<file path="config.mk">
export PLATFORM = ihp-sg13g2
export DESIGN_NAME = line_raster
export DESIGN_NICKNAME = d
export VERILOG_FILES = /design/src/rtl/raster_pkg.sv /design/src/rtl/line_step.sv /design/src/rtl/line_raster.sv
export SDC_FILE = /design/constraint.sdc
export NUM_CORES = 1
export LEC_CHECK = 0
export BUFFER_PORTS_ARGS = -buffer_cell sg13g2_buf_1
export CORE_AREA = 20 20 245 248
export CTS_BUF_LIST = sg13g2_buf_16
export DETAILED_ROUTE_END_ITERATION = 7
export DIE_AREA = 0 0 265 268
export GPL_TIMING_DRIVEN = 1
export PLACE_DENSITY = 0.79
export SYNTH_ARGS = -nofsm -noshare
export SYNTH_HDL_FRONTEND = slang
export SYNTH_HIERARCHICAL = 1
export SYNTH_SLANG_ARGS = --single-unit
</file>
<file path="constraint.sdc">
create_clock -name clk -period 3.3 [get_ports clk]
set_input_delay 0.495 -clock clk [delete_from_list [all_inputs] [get_ports clk]]
set_output_delay 0.495 -clock clk [all_outputs]
set_load 0.01 [all_outputs]
</file>
<file path="src/rtl/raster_pkg.sv">
// Shared types and defaults for the Bresenham line rasteriser.
// Holds the control-state encoding and the default coordinate width.
package raster_pkg;

    localparam int DEF_COORD_W = 16;

    typedef enum logic [1:0] {
        IDLE,
        SETUP,
        RUN
    } state_t;

endpackage

</file>
<file path="src/rtl/line_step.sv">
// One combinational Bresenham step: (err, x, y) -> next (err, x, y).
// Works one bit wider than err so that 2*err cannot overflow.
module line_step
    import raster_pkg::*;
#(
    parameter int COORD_W = DEF_COORD_W,
    parameter int ERR_W   = COORD_W + 2
) (
    input  logic signed [ERR_W-1:0]   err,
    input  logic signed [ERR_W-1:0]   dx,
    input  logic signed [ERR_W-1:0]   dy,
    input  logic        [COORD_W-1:0] x,
    input  logic        [COORD_W-1:0] y,
    input  logic                      neg_x,
    input  logic                      neg_y,
    output logic signed [ERR_W-1:0]   err_next,
    output logic        [COORD_W-1:0] x_next,
    output logic        [COORD_W-1:0] y_next
);

    logic signed [ERR_W:0] e2;
    logic signed [ERR_W:0] err_w;
    logic signed [ERR_W:0] dx_w;
    logic signed [ERR_W:0] dy_w;
    logic signed [ERR_W:0] acc;
    logic                  move_x;
    logic                  move_y;

    always_comb begin
        e2     = {err, 1'b0};
        err_w  = {err[ERR_W-1], err};
        dx_w   = {dx[ERR_W-1], dx};
        dy_w   = {dy[ERR_W-1], dy};
        move_x = e2 >= dy_w;
        move_y = e2 <= dx_w;
        acc    = err_w;
        if (move_x) acc = acc + dy_w;
        if (move_y) acc = acc + dx_w;
        err_next = acc[ERR_W-1:0];
        x_next   = x;
        y_next   = y;
        if (move_x) x_next = neg_x ? x - COORD_W'(1) : x + COORD_W'(1);
        if (move_y) y_next = neg_y ? y - COORD_W'(1) : y + COORD_W'(1);
    end

endmodule

</file>
<file path="src/rtl/line_raster.sv">
// Streaming Bresenham line rasteriser with valid/ready output.
// IDLE latches endpoints, SETUP derives deltas, RUN emits one point per transfer.
module line_raster
    import raster_pkg::*;
#(
    parameter int COORD_W = DEF_COORD_W,
    parameter int ERR_W   = COORD_W + 2
) (
    input  logic               clk,
    input  logic               rst,
    input  logic               clk_enb,
    input  logic               start,
    input  logic [COORD_W-1:0] start_x,
    input  logic [COORD_W-1:0] start_y,
    input  logic [COORD_W-1:0] end_x,
    input  logic [COORD_W-1:0] end_y,
    output logic               out_valid,
    input  logic               out_ready,
    output logic [COORD_W-1:0] out_x,
    output logic [COORD_W-1:0] out_y,
    output logic               out_last,
    output logic               busy,
    output logic               done
);

    state_t state;
    state_t state_next;

    logic        [COORD_W-1:0] sx, sy, ex, ey;
    logic        [COORD_W-1:0] ax, ay;
    logic        [COORD_W-1:0] x_step, y_step;
    logic signed [ERR_W-1:0]   dx, dy, err, err_step;
    logic signed [ERR_W-1:0]   dx_set, dy_set;
    logic                      neg_x, neg_y;
    logic                      xfer;

    assign out_valid = state == RUN;
    assign busy      = state != IDLE;
    assign out_last  = out_valid & (out_x == ex) & (out_y == ey);
    assign xfer      = out_valid & out_ready & clk_enb;

    assign ax     = (ex >= sx) ? ex - sx : sx - ex;
    assign ay     = (ey >= sy) ? ey - sy : sy - ey;
    assign dx_set = {{(ERR_W-COORD_W){1'b0}}, ax};
    assign dy_set = -{{(ERR_W-COORD_W){1'b0}}, ay};

    line_step #(
        .COORD_W (COORD_W),
        .ERR_W   (ERR_W)
    ) u_step (
        .err      (err),
        .dx       (dx),
        .dy       (dy),
        .x        (out_x),
        .y        (out_y),
        .neg_x    (neg_x),
        .neg_y    (neg_y),
        .err_next (err_step),
        .x_next   (x_step),
        .y_next   (y_step)
    );

    always_comb begin
        state_next = state;
        unique case (state)
            IDLE:    if (start) state_next = SETUP;
            SETUP:   state_next = RUN;
            RUN:     if (out_ready && out_last) state_next = IDLE;
            default: state_next = IDLE;
        endcase
    end

    always_ff @(posedge clk) begin
        if (rst)          state <= IDLE;
        else if (clk_enb) state <= state_next;
    end

    always_ff @(posedge clk) begin
        if (rst) begin
            sx    <= '0;
            sy    <= '0;
            ex    <= '0;
            ey    <= '0;
            dx    <= '0;
            dy    <= '0;
            err   <= '0;
            neg_x <= 1'b0;
            neg_y <= 1'b0;
            out_x <= '0;
            out_y <= '0;
            done  <= 1'b0;
        end else if (clk_enb) begin
            done <= xfer & out_last;
            unique case (state)
                IDLE: if (start) begin
                    sx <= start_x;
                    sy <= start_y;
                    ex <= end_x;
                    ey <= end_y;
                end
                SETUP: begin
                    dx    <= dx_set;
                    dy    <= dy_set;
                    err   <= dx_set + dy_set;
                    neg_x <= ex < sx;
                    neg_y <= ey < sy;
                    out_x <= sx;
                    out_y <= sy;
                end
                // the final point is never stepped past, so coordinates cannot wrap
                RUN: if (xfer && !out_last) begin
                    err   <= err_step;
                    out_x <= x_step;
                    out_y <= y_step;
                end
                default: ;
            endcase
        end
    end

endmodule

</file>
<file path="ihp-sg13g2_excerpts/config.mk">
# Some lines of ihp-sg13g2/config.mk
# A value set with ?= is a default, which the design's own settings replace.
export DONT_USE_CELLS += \
sg13g2_lgcp_1 \
sg13g2_sighold \
sg13g2_slgcp_1 \
sg13g2_dfrbp_2
export IO_PLACER_V ?= Metal2
export IO_PLACER_H ?= Metal3
export MIN_ROUTING_LAYER    ?= Metal2
export MAX_ROUTING_LAYER    ?= Metal5
</file>
<file path="ihp-sg13g2_excerpts/tech.lef">
# Some lines of ihp-sg13g2/lef/sg13g2_tech.lef
LAYER Metal2
  TYPE ROUTING ;
  DIRECTION VERTICAL ;
  PITCH 0.48 ;
  WIDTH 0.20 ;
END Metal2
LAYER Metal3
  TYPE ROUTING ;
  DIRECTION HORIZONTAL ;
  PITCH 0.42 ;
  WIDTH 0.20 ;
END Metal3
LAYER Metal4
  TYPE ROUTING ;
  DIRECTION VERTICAL ;
  PITCH 0.48 ;
  WIDTH 0.20 ;
END Metal4
LAYER Metal5
  TYPE ROUTING ;
  DIRECTION HORIZONTAL ;
  PITCH 0.42 ;
  WIDTH 0.20 ;
END Metal5
# Some lines of ihp-sg13g2/lef/sg13g2_stdcell.lef
SITE CoreSite
  CLASS CORE ;
  SIZE 0.48 BY 3.78 ;
END CoreSite
</file>
<file path="ihp-sg13g2_excerpts/setRC.tcl">
# Some lines of ihp-sg13g2/setRC.tcl
# kohm/um and pF/um, for estimates until the routed wires are extracted.
set_layer_rc -layer Metal2 -resistance 2.53519E-03 -capacitance 1.69121E-04
set_layer_rc -layer Metal3 -resistance 1.54329E-03 -capacitance 1.82832E-04
set_layer_rc -layer Metal4 -resistance 6.31424E-04 -capacitance 1.66454E-04
set_layer_rc -layer Metal5 -resistance 6.84051E-04 -capacitance 8.57431E-05
set_wire_rc -signal -resistance 2.07259E-03 -capacitance 1.73072E-04
set_wire_rc -clock -resistance 2.48603E-03 -capacitance 1.44812E-04
</file>
<file path="ihp-sg13g2_excerpts/cells.lib">
/* Excerpt of the cell library that the flow read, with its values unchanged. It holds, for a
   selection of cell families, the type with the most instances after synthesis. Some cells of the
   worst setup path after layout are included. Delay tables are given for some arcs of that path,
   cut to the rows and columns near its slews and loads. Of an arc's conditions, only those that set
   its delay on the path are kept. Everything else is left out. */
/* ihp-sg13g2/lib/sg13g2_stdcell_typ_1p20V_25C.lib */
library (sg13g2_stdcell_typ_1p20V_25C) {
  delay_model : table_lookup;
  capacitive_load_unit (1,pf);
  leakage_power_unit : "1pW";
  time_unit : "1ns";
  voltage_unit : "1V";
  nom_temperature : 25;
  nom_voltage : 1.2;
  operating_conditions (sg13g2_stdcell_typ_1p20V_25C) {
    process : 1;
    temperature : 25;
    voltage : 1.2;
  }
  lu_table_template (TIMING_DELAY_7x7ds1) {
    variable_1 : input_net_transition;
    variable_2 : total_output_net_capacitance;
  }
  cell (sg13g2_a21oi_1) {
    area : 9.072;
    cell_leakage_power : 114.477;
    pin (Y) {
      direction : "output";
      function : "!((A1*A2)+B1)";
    }
    pin (A1) {
      direction : "input";
      capacitance : 0.00301392;
    }
    pin (A2) {
      direction : "input";
      capacitance : 0.00304949;
    }
    pin (B1) {
      direction : "input";
      capacitance : 0.00287829;
    }
  }
  cell (sg13g2_a21oi_2) {
    area : 14.5152;
    pin (Y) {
      direction : "output";
      function : "!((A1*A2)+B1)";
      timing () {
        related_pin : "A2";
        timing_sense : negative_unate;
        timing_type : combinational;
        cell_rise (TIMING_DELAY_7x7ds1) {
          index_1 ("0.0186, 0.0966, 0.174");
          index_2 ("0.001, 0.0468");
          values ( \
            "0.0509954, 0.185723", \
            "0.0785486, 0.218856", \
            "0.0945351, 0.246691" \
          );
        }
      }
    }
    pin (A1) {
      direction : "input";
      capacitance : 0.00581304;
    }
    pin (A2) {
      direction : "input";
      capacitance : 0.00608028;
    }
    pin (B1) {
      direction : "input";
      capacitance : 0.00564011;
    }
  }
  cell (sg13g2_mux2_1) {
    area : 18.144;
    pin (X) {
      direction : "output";
      function : "(!S*A0)+(S*A1)";
      timing () {
        related_pin : "S";
        timing_sense : negative_unate;
        timing_type : combinational;
        when : "(A0 * !A1)";
        cell_fall (TIMING_DELAY_7x7ds1) {
          index_1 ("0.0186, 0.0966");
          index_2 ("0.001, 0.0234");
          values ( \
            "0.138607, 0.204684", \
            "0.171992, 0.237997" \
          );
        }
      }
    }
    pin (A0) {
      direction : "input";
      capacitance : 0.00278055;
    }
    pin (A1) {
      direction : "input";
      capacitance : 0.00288461;
    }
    pin (S) {
      direction : "input";
      capacitance : 0.00505031;
    }
  }
  cell (sg13g2_nand2_1) {
    area : 7.2576;
    cell_leakage_power : 81.2456;
    pin (Y) {
      direction : "output";
      function : "!(A*B)";
      timing () {
        related_pin : "A";
        timing_sense : negative_unate;
        timing_type : combinational;
        cell_rise (TIMING_DELAY_7x7ds1) {
          index_1 ("0.0186, 0.0966, 0.174");
          index_2 ("0.001, 0.0234");
          values ( \
            "0.022718, 0.0868603", \
            "0.0437056, 0.129513", \
            "0.0541793, 0.163308" \
          );
        }
      }
    }
    pin (A) {
      direction : "input";
      capacitance : 0.00288593;
    }
    pin (B) {
      direction : "input";
      capacitance : 0.00297812;
    }
  }
  cell (sg13g2_nor2_1) {
    area : 7.2576;
    cell_leakage_power : 82.9235;
    pin (Y) {
      direction : "output";
      function : "!(A+B)";
    }
    pin (A) {
      direction : "input";
      capacitance : 0.00304068;
    }
    pin (B) {
      direction : "input";
      capacitance : 0.00291906;
    }
  }
  cell (sg13g2_nor4_2) {
    area : 21.7728;
    pin (Y) {
      direction : "output";
      function : "!(A+B+C+D)";
      timing () {
        related_pin : "A";
        timing_sense : negative_unate;
        timing_type : combinational;
        cell_rise (TIMING_DELAY_7x7ds1) {
          index_1 ("0.0966, 0.174, 0.3294");
          index_2 ("0.001, 0.0468");
          values ( \
            "0.13666, 0.41212", \
            "0.153314, 0.431654", \
            "0.175937, 0.465974" \
          );
        }
      }
    }
    pin (A) {
      direction : "input";
      capacitance : 0.00575888;
    }
    pin (B) {
      direction : "input";
      capacitance : 0.00571716;
    }
    pin (C) {
      direction : "input";
      capacitance : 0.00567206;
    }
    pin (D) {
      direction : "input";
      capacitance : 0.00553397;
    }
  }
  cell (sg13g2_or2_1) {
    area : 9.072;
    pin (X) {
      direction : "output";
      function : "(A+B)";
      timing () {
        related_pin : "B";
        timing_sense : positive_unate;
        timing_type : combinational;
        cell_rise (TIMING_DELAY_7x7ds1) {
          index_1 ("0.174, 0.3294");
          index_2 ("0.001, 0.0234");
          values ( \
            "0.107793, 0.174958", \
            "0.137422, 0.208057" \
          );
        }
      }
    }
    pin (A) {
      direction : "input";
      capacitance : 0.00246875;
    }
    pin (B) {
      direction : "input";
      capacitance : 0.00229712;
    }
  }
  cell (sg13g2_xnor2_1) {
    area : 14.5152;
    cell_leakage_power : 194.767;
    pin (Y) {
      direction : "output";
      function : "!(A^B)";
      timing () {
        related_pin : "A";
        timing_sense : positive_unate;
        timing_type : combinational;
        when : "B";
        cell_rise (TIMING_DELAY_7x7ds1) {
          index_1 ("0.0186, 0.0966");
          index_2 ("0.001, 0.0234");
          values ( \
            "0.0729248, 0.140903", \
            "0.10391, 0.172873" \
          );
        }
      }
    }
    pin (A) {
      direction : "input";
      capacitance : 0.00562179;
    }
    pin (B) {
      direction : "input";
      capacitance : 0.00508831;
    }
  }
}
</file>
Use of the excerpt's cells after synthesis
Cells by type: nand2_1 (count 395, area 2866.8 um2); a21oi_1 (count 284, area 2576.4 um2); nor2_1 (count 225, area 1633.0 um2); xnor2_1 (count 173, area 2511.1 um2); or2_1 (count 32, area 290.3 um2); mux2_1 (count 12, area 217.7 um2); nor4_2 (count 10, area 217.7 um2); a21oi_2 (count 5, area 72.6 um2); other types (39) (count 1219, area 18529.1 um2); all cells (count 2355, area 28914.8 um2).

Worst setup path after layout, arc by arc
Loads are pin plus wire capacitance. Wire resistance can move a delay away from a plain table lookup.

Path kind: reg-to-reg. Clock arrival at the launching flip-flop: 0.2860 ns.

Arcs: dfrbpq_2 (arc CLK->Q, transitions rise->rise, input wire delay 0.0000 ns, input slew 0.0207 ns, fanout 4, output load 0.0156 pF, arc delay 0.1913 ns); nand2b_2 (arc A_N->Y, transitions rise->rise, input wire delay 0.0001 ns, input slew 0.0446 ns, fanout 2, output load 0.0108 pF, arc delay 0.0956 ns); nand4_1 (arc C->Y, transitions rise->fall, input wire delay 0.0002 ns, input slew 0.0417 ns, fanout 2, output load 0.0108 pF, arc delay 0.1650 ns); nor4_2 (arc A->Y, transitions fall->rise, input wire delay 0.0001 ns, input slew 0.1503 ns, fanout 1, output load 0.0094 pF, arc delay 0.1991 ns); o21ai_1 (arc B1->Y, transitions rise->fall, input wire delay 0.0001 ns, input slew 0.1450 ns, fanout 3, output load 0.0197 pF, arc delay 0.1648 ns); buf_1 (arc A->X, transitions fall->fall, input wire delay 0.0005 ns, input slew 0.1451 ns, fanout 2, output load 0.0076 pF, arc delay 0.1148 ns); buf_1 (arc A->X, transitions fall->fall, input wire delay 0.0001 ns, input slew 0.0361 ns, fanout 2, output load 0.0103 pF, arc delay 0.0832 ns); a21oi_2 (arc A1->Y, transitions fall->rise, input wire delay 0.0001 ns, input slew 0.0410 ns, fanout 1, output load 0.0059 pF, arc delay 0.0644 ns); mux2_1 (arc S->X, transitions rise->fall, input wire delay 0.0000 ns, input slew 0.0540 ns, fanout 1, output load 0.0055 pF, arc delay 0.1671 ns); a22oi_1 (arc B2->Y, transitions fall->rise, input wire delay 0.0001 ns, input slew 0.0416 ns, fanout 3, output load 0.0111 pF, arc delay 0.1178 ns); nand4_1 (arc C->Y, transitions rise->fall, input wire delay 0.0001 ns, input slew 0.1319 ns, fanout 1, output load 0.0045 pF, arc delay 0.1418 ns); and4_2 (arc D->X, transitions fall->fall, input wire delay 0.0001 ns, input slew 0.1058 ns, fanout 4, output load 0.0178 pF, arc delay 0.1590 ns); [... 4 more ...]; nor4_2 (arc D->Y, transitions rise->fall, input wire delay 0.0008 ns, input slew 0.0917 ns, fanout 1, output load 0.0038 pF, arc delay 0.0503 ns); or4_1 (arc A->X, transitions fall->fall, input wire delay 0.0000 ns, input slew 0.0549 ns, fanout 1, output load 0.0071 pF, arc delay 0.2220 ns); a221oi_1 (arc A1->Y, transitions fall->rise, input wire delay 0.0001 ns, input slew 0.0531 ns, fanout 2, output load 0.0116 pF, arc delay 0.2144 ns); or2_1 (arc B->X, transitions rise->rise, input wire delay 0.0002 ns, input slew 0.2060 ns, fanout 3, output load 0.0138 pF, arc delay 0.1525 ns); nor3_2 (arc C->Y, transitions rise->fall, input wire delay 0.0001 ns, input slew 0.0675 ns, fanout 1, output load 0.0076 pF, arc delay 0.0452 ns); nor3_2 (arc B->Y, transitions fall->rise, input wire delay 0.0001 ns, input slew 0.0292 ns, fanout 1, output load 0.0072 pF, arc delay 0.0958 ns); xnor2_1 (arc A->Y, transitions rise->rise, input wire delay 0.0001 ns, input slew 0.0840 ns, fanout 1, output load 0.0080 pF, arc delay 0.1205 ns); o21ai_1 (arc A2->Y, transitions rise->fall, input wire delay 0.0001 ns, input slew 0.0967 ns, fanout 1, output load 0.0081 pF, arc delay 0.0963 ns); a21oi_2 (arc A2->Y, transitions fall->rise, input wire delay 0.0001 ns, input slew 0.0856 ns, fanout 2, output load 0.0081 pF, arc delay 0.0962 ns); nor2b_2 (arc B_N->Y, transitions rise->rise, input wire delay 0.0001 ns, input slew 0.0800 ns, fanout 1, output load 0.0039 pF, arc delay 0.1172 ns); nand3_1 (arc B->Y, transitions rise->fall, input wire delay 0.0000 ns, input slew 0.0432 ns, fanout 1, output load 0.0035 pF, arc delay 0.0772 ns); nand2_1 (arc A->Y, transitions fall->rise, input wire delay 0.0000 ns, input slew 0.0744 ns, fanout 1, output load 0.0020 pF, arc delay 0.0411 ns).

Data arrival time: 3.8850 ns. Data required time: 3.4738 ns. Setup slack: -0.4112 ns.

==> metrics.txt <==
CP Capture Type=flip-flop; Endpoint, Worst Hold=sy[2]$_SDFFE_PP0P_; Reg clk slew, reported paths=0.02 ns; WP data required=3.47 ns; Critical Path Source=err[8]$_SDFFE_PP0P_; sequential cell area fraction in the yosys report=25.8%; WS Path Type=reg2reg; Pins Over Slew Limit=0; largest net degree at the start of global routing=17; Crit Path Max Fanout=5; I/O pins=105; Iteration-0 DRC Markers=1416; DR WL Metal4=6670 um; synthesized area=28900 um2; Via density=6.35; Max clock buf depth=3; chip width=265 um; number of port buffers=104; number of diodes=0; vias in the first global route=17.0k; outcome=finished, violations left; path depth of the worst reg2reg path=27; htree depth=5; Die ar.=71000 um2; max-fanout violation count=1; die height=268 um; CTS tree=built; Fillers=2537; Metal3 wire length=29800 um; Worst-Margin Slew=0.337 ns; Area growth, synth to finish=19.3%; Yosys warning count=4; ys flop type=dfrbpq_1; antenna violations before repair=0; R2R Setup Slk=-0.41 ns; #FFs+latches synth=152; placed instance area=31400 um2; fin worst setup slack=-0.411 ns; Core Rows=59; DRT antenna net count=0; RSZ-0062 raised after global routing=true; Hold Startpoint=sy[2]$_SDFFE_PP0P_; drt total wl=72300 um; synth unique cells=47; Rel. slew slack=86.6%; final instance area=34500 um2; Taps Inserted=0; Tcrit/Tclk final=112%; placer congestion estimate=0.531; maxcap violations=0; Setup-failing EPs final=5; Metal2 WL=35700 um; clk sinks=152; Placed Instances=2794; final hold vios=0; PwrDens=260 nW/um2; Hold Path Class=reg2reg; Non-Filler Instances=2920; total iterations of the first detailed-routing run=5; Tmin final=3.71 ns; Fin Hold WS=0.339 ns; Clock Latency Late Sink=0.29 ns; layout cell share with drive strength beyond 1=7.09%; worst r2r src=err[8]$_SDFFE_PP0P_; Core Area=50100 um2; kind of start point of the critical path=flip-flop; CTS Buf Count=49; DRC=0; WL per Instance=24.7 um; GRT Total Usage=12.9%; P_leak=1160 nW; first-pass GRT wire length=111000 um; worst path arrival time=3.88 ns; Max Clk Rate=0.269 GHz; synthesized area per cell=12.3 um2; Detailed Place HPWL=56200 um; via count=18.5k; Min-Delay Path Depth=2; Reg-to-Reg End=err[16]$_SDFFE_PP0P_; Starting Density=57.7%; Root Driver=buf_16; fin nets=2983; hold buffers post-CTS=0; VDD IR max=6450 uV; total global routing overflow=0; Mapped Cells=2355; clock skew=0.00609 ns; failing checks=fanout limit, setup timing
## stage by stage
step	worst slack (ns)	utilization, %	power, mW	setup TNS, ns
finish	-0.411	68.9	8.96	-1.66
global route	-0.630	68.9	9.36	-2.81
CTS	-0.289	67.8	8.77	-0.870
detailed placement	-0.354	62.7	5.76	-1.24
global placement	-0.177	62.7	5.68	-0.487
floorplan	-0.0530	-	4.91	-0.0990
## flip-flops by register name, indices dropped and copies added (netlist names), 16 cells and up
| register | flops |
|---|---|
| out_x | 16 |
| dx | 16 |
| sy | 16 |
| dy | 17 |
| ex | 16 |
| err | 18 |
| out_y | 16 |
| ey | 16 |
| sx | 16 |
## power by group
group	switching, mW	internal (mW)	total, mW
clock	0.808	2.16	2.96
sequential	0.0811	2.62	2.70
combinational	1.94	1.35	3.29
total	2.83	6.13	8.96
## cells in the mapped netlist, types with 60 or more instances
cell type | number | area, um2
a21oi_1 | 284 | 2580
buf_1 | 106 | 769
dfrbpq_1 | 152 | 7450
inv_1 | 79 | 430
nand2_1 | 395 | 2870
nand2b_1 | 82 | 744
nand3_1 | 60 | 544
nor2_1 | 225 | 1630
nor2b_1 | 65 | 590
nor3_1 | 62 | 562
o21ai_1 | 143 | 1300
xnor2_1 | 173 | 2510
## cells by family after synthesis
family,share of synthesized area (%)
xor gates and xnor gates,10.8
and+or+nand+nor,34.4
buffers and inverters,9.48
AOI/OAI and AO/OA,18.7
DFF,25.8
other,0.0502
muxes,0.822
## worst max path at each step
stage	endpoint	slack, ns	depth (start not counted)
finish	err[16]$_SDFFE_PP0P_	-0.41	27
global route	err[16]$_SDFFE_PP0P_	-0.63	31
CTS	err[17]$_SDFFE_PP0P_	-0.29	25
detailed placement	err[17]$_SDFFE_PP0P_	-0.35	27
global placement	err[17]$_SDFFE_PP0P_	-0.18	26
floorplan	err[17]$_SDFFE_PP0P_	-0.05	29
## cell type report
| cell class | instances | area [um2] | area share [%] |
|---|---|---|---|
| multi-input cells | 1917 | 19000 | 55.1 |
| repair buffers | 556 | 4180 | 12.1 |
| clock inverters | 8 | 43.5 | 0.126 |
| clock buffers | 49 | 2220 | 6.44 |
| tie cells | 156 | 1130 | 3.28 |
| flip-flops and latches | 152 | 7470 | 21.7 |
| inverters | 82 | 452 | 1.31 |
## repair_timing
item / 4_1_cts / 5_1_grt
pin swaps: 43 / 76
setup buffers: 30 / 47
resized for setup: 13 / 57
endpoints found under the setup margin: 5 / 23
## layer usage
layer,global-route usage (%),part of all wire (%),vias to the layer above
Metal5,0,0.064,-
Metal4,1.20,9.2,10
Metal1,-,-,9055
Metal3,19.3,41,1021
Metal2,32.7,49,8448
## critical path, cell delays in order (launching register included)
cell and delay, ns:
dfrbpq_2 0.19, nand2b_2 0.10, nand4_1 0.17, nor4_2 0.20, o21ai_1 0.16, buf_1 0.11, buf_1 0.08, a21oi_2 0.06
mux2_1 0.17, a22oi_1 0.12, nand4_1 0.14, and4_2 0.16, a221oi_1 0.21, nand4_1 0.19, nand3_1 0.07, buf_2 0.13
nor4_2 0.05, or4_1 0.22, a221oi_1 0.21, or2_1 0.15, nor3_2 0.05, nor3_2 0.10, xnor2_1 0.12, o21ai_1 0.10
a21oi_2 0.10, nor2b_2 0.12, nand3_1 0.08, nand2_1 0.04
## cells in the final DEF (no fill, tap or decap), types with 42 or more instances in the layout
cell type,netlist,final
and2_1,44,44
nand2_1,395,390
a221oi_1,49,49
buf_16,2,49
tiehi,1,152
nor2b_1,65,61
nand3_1,60,60
inv_1,79,87
xor2_1,42,42
buf_1,106,515
o21ai_1,143,143
nand2b_1,82,80
dfrbpq_1,152,139
a21oi_1,284,271
xnor2_1,173,173
nor3_1,62,53
nor2_1,225,218
Power figures use the tool's default switching activity.
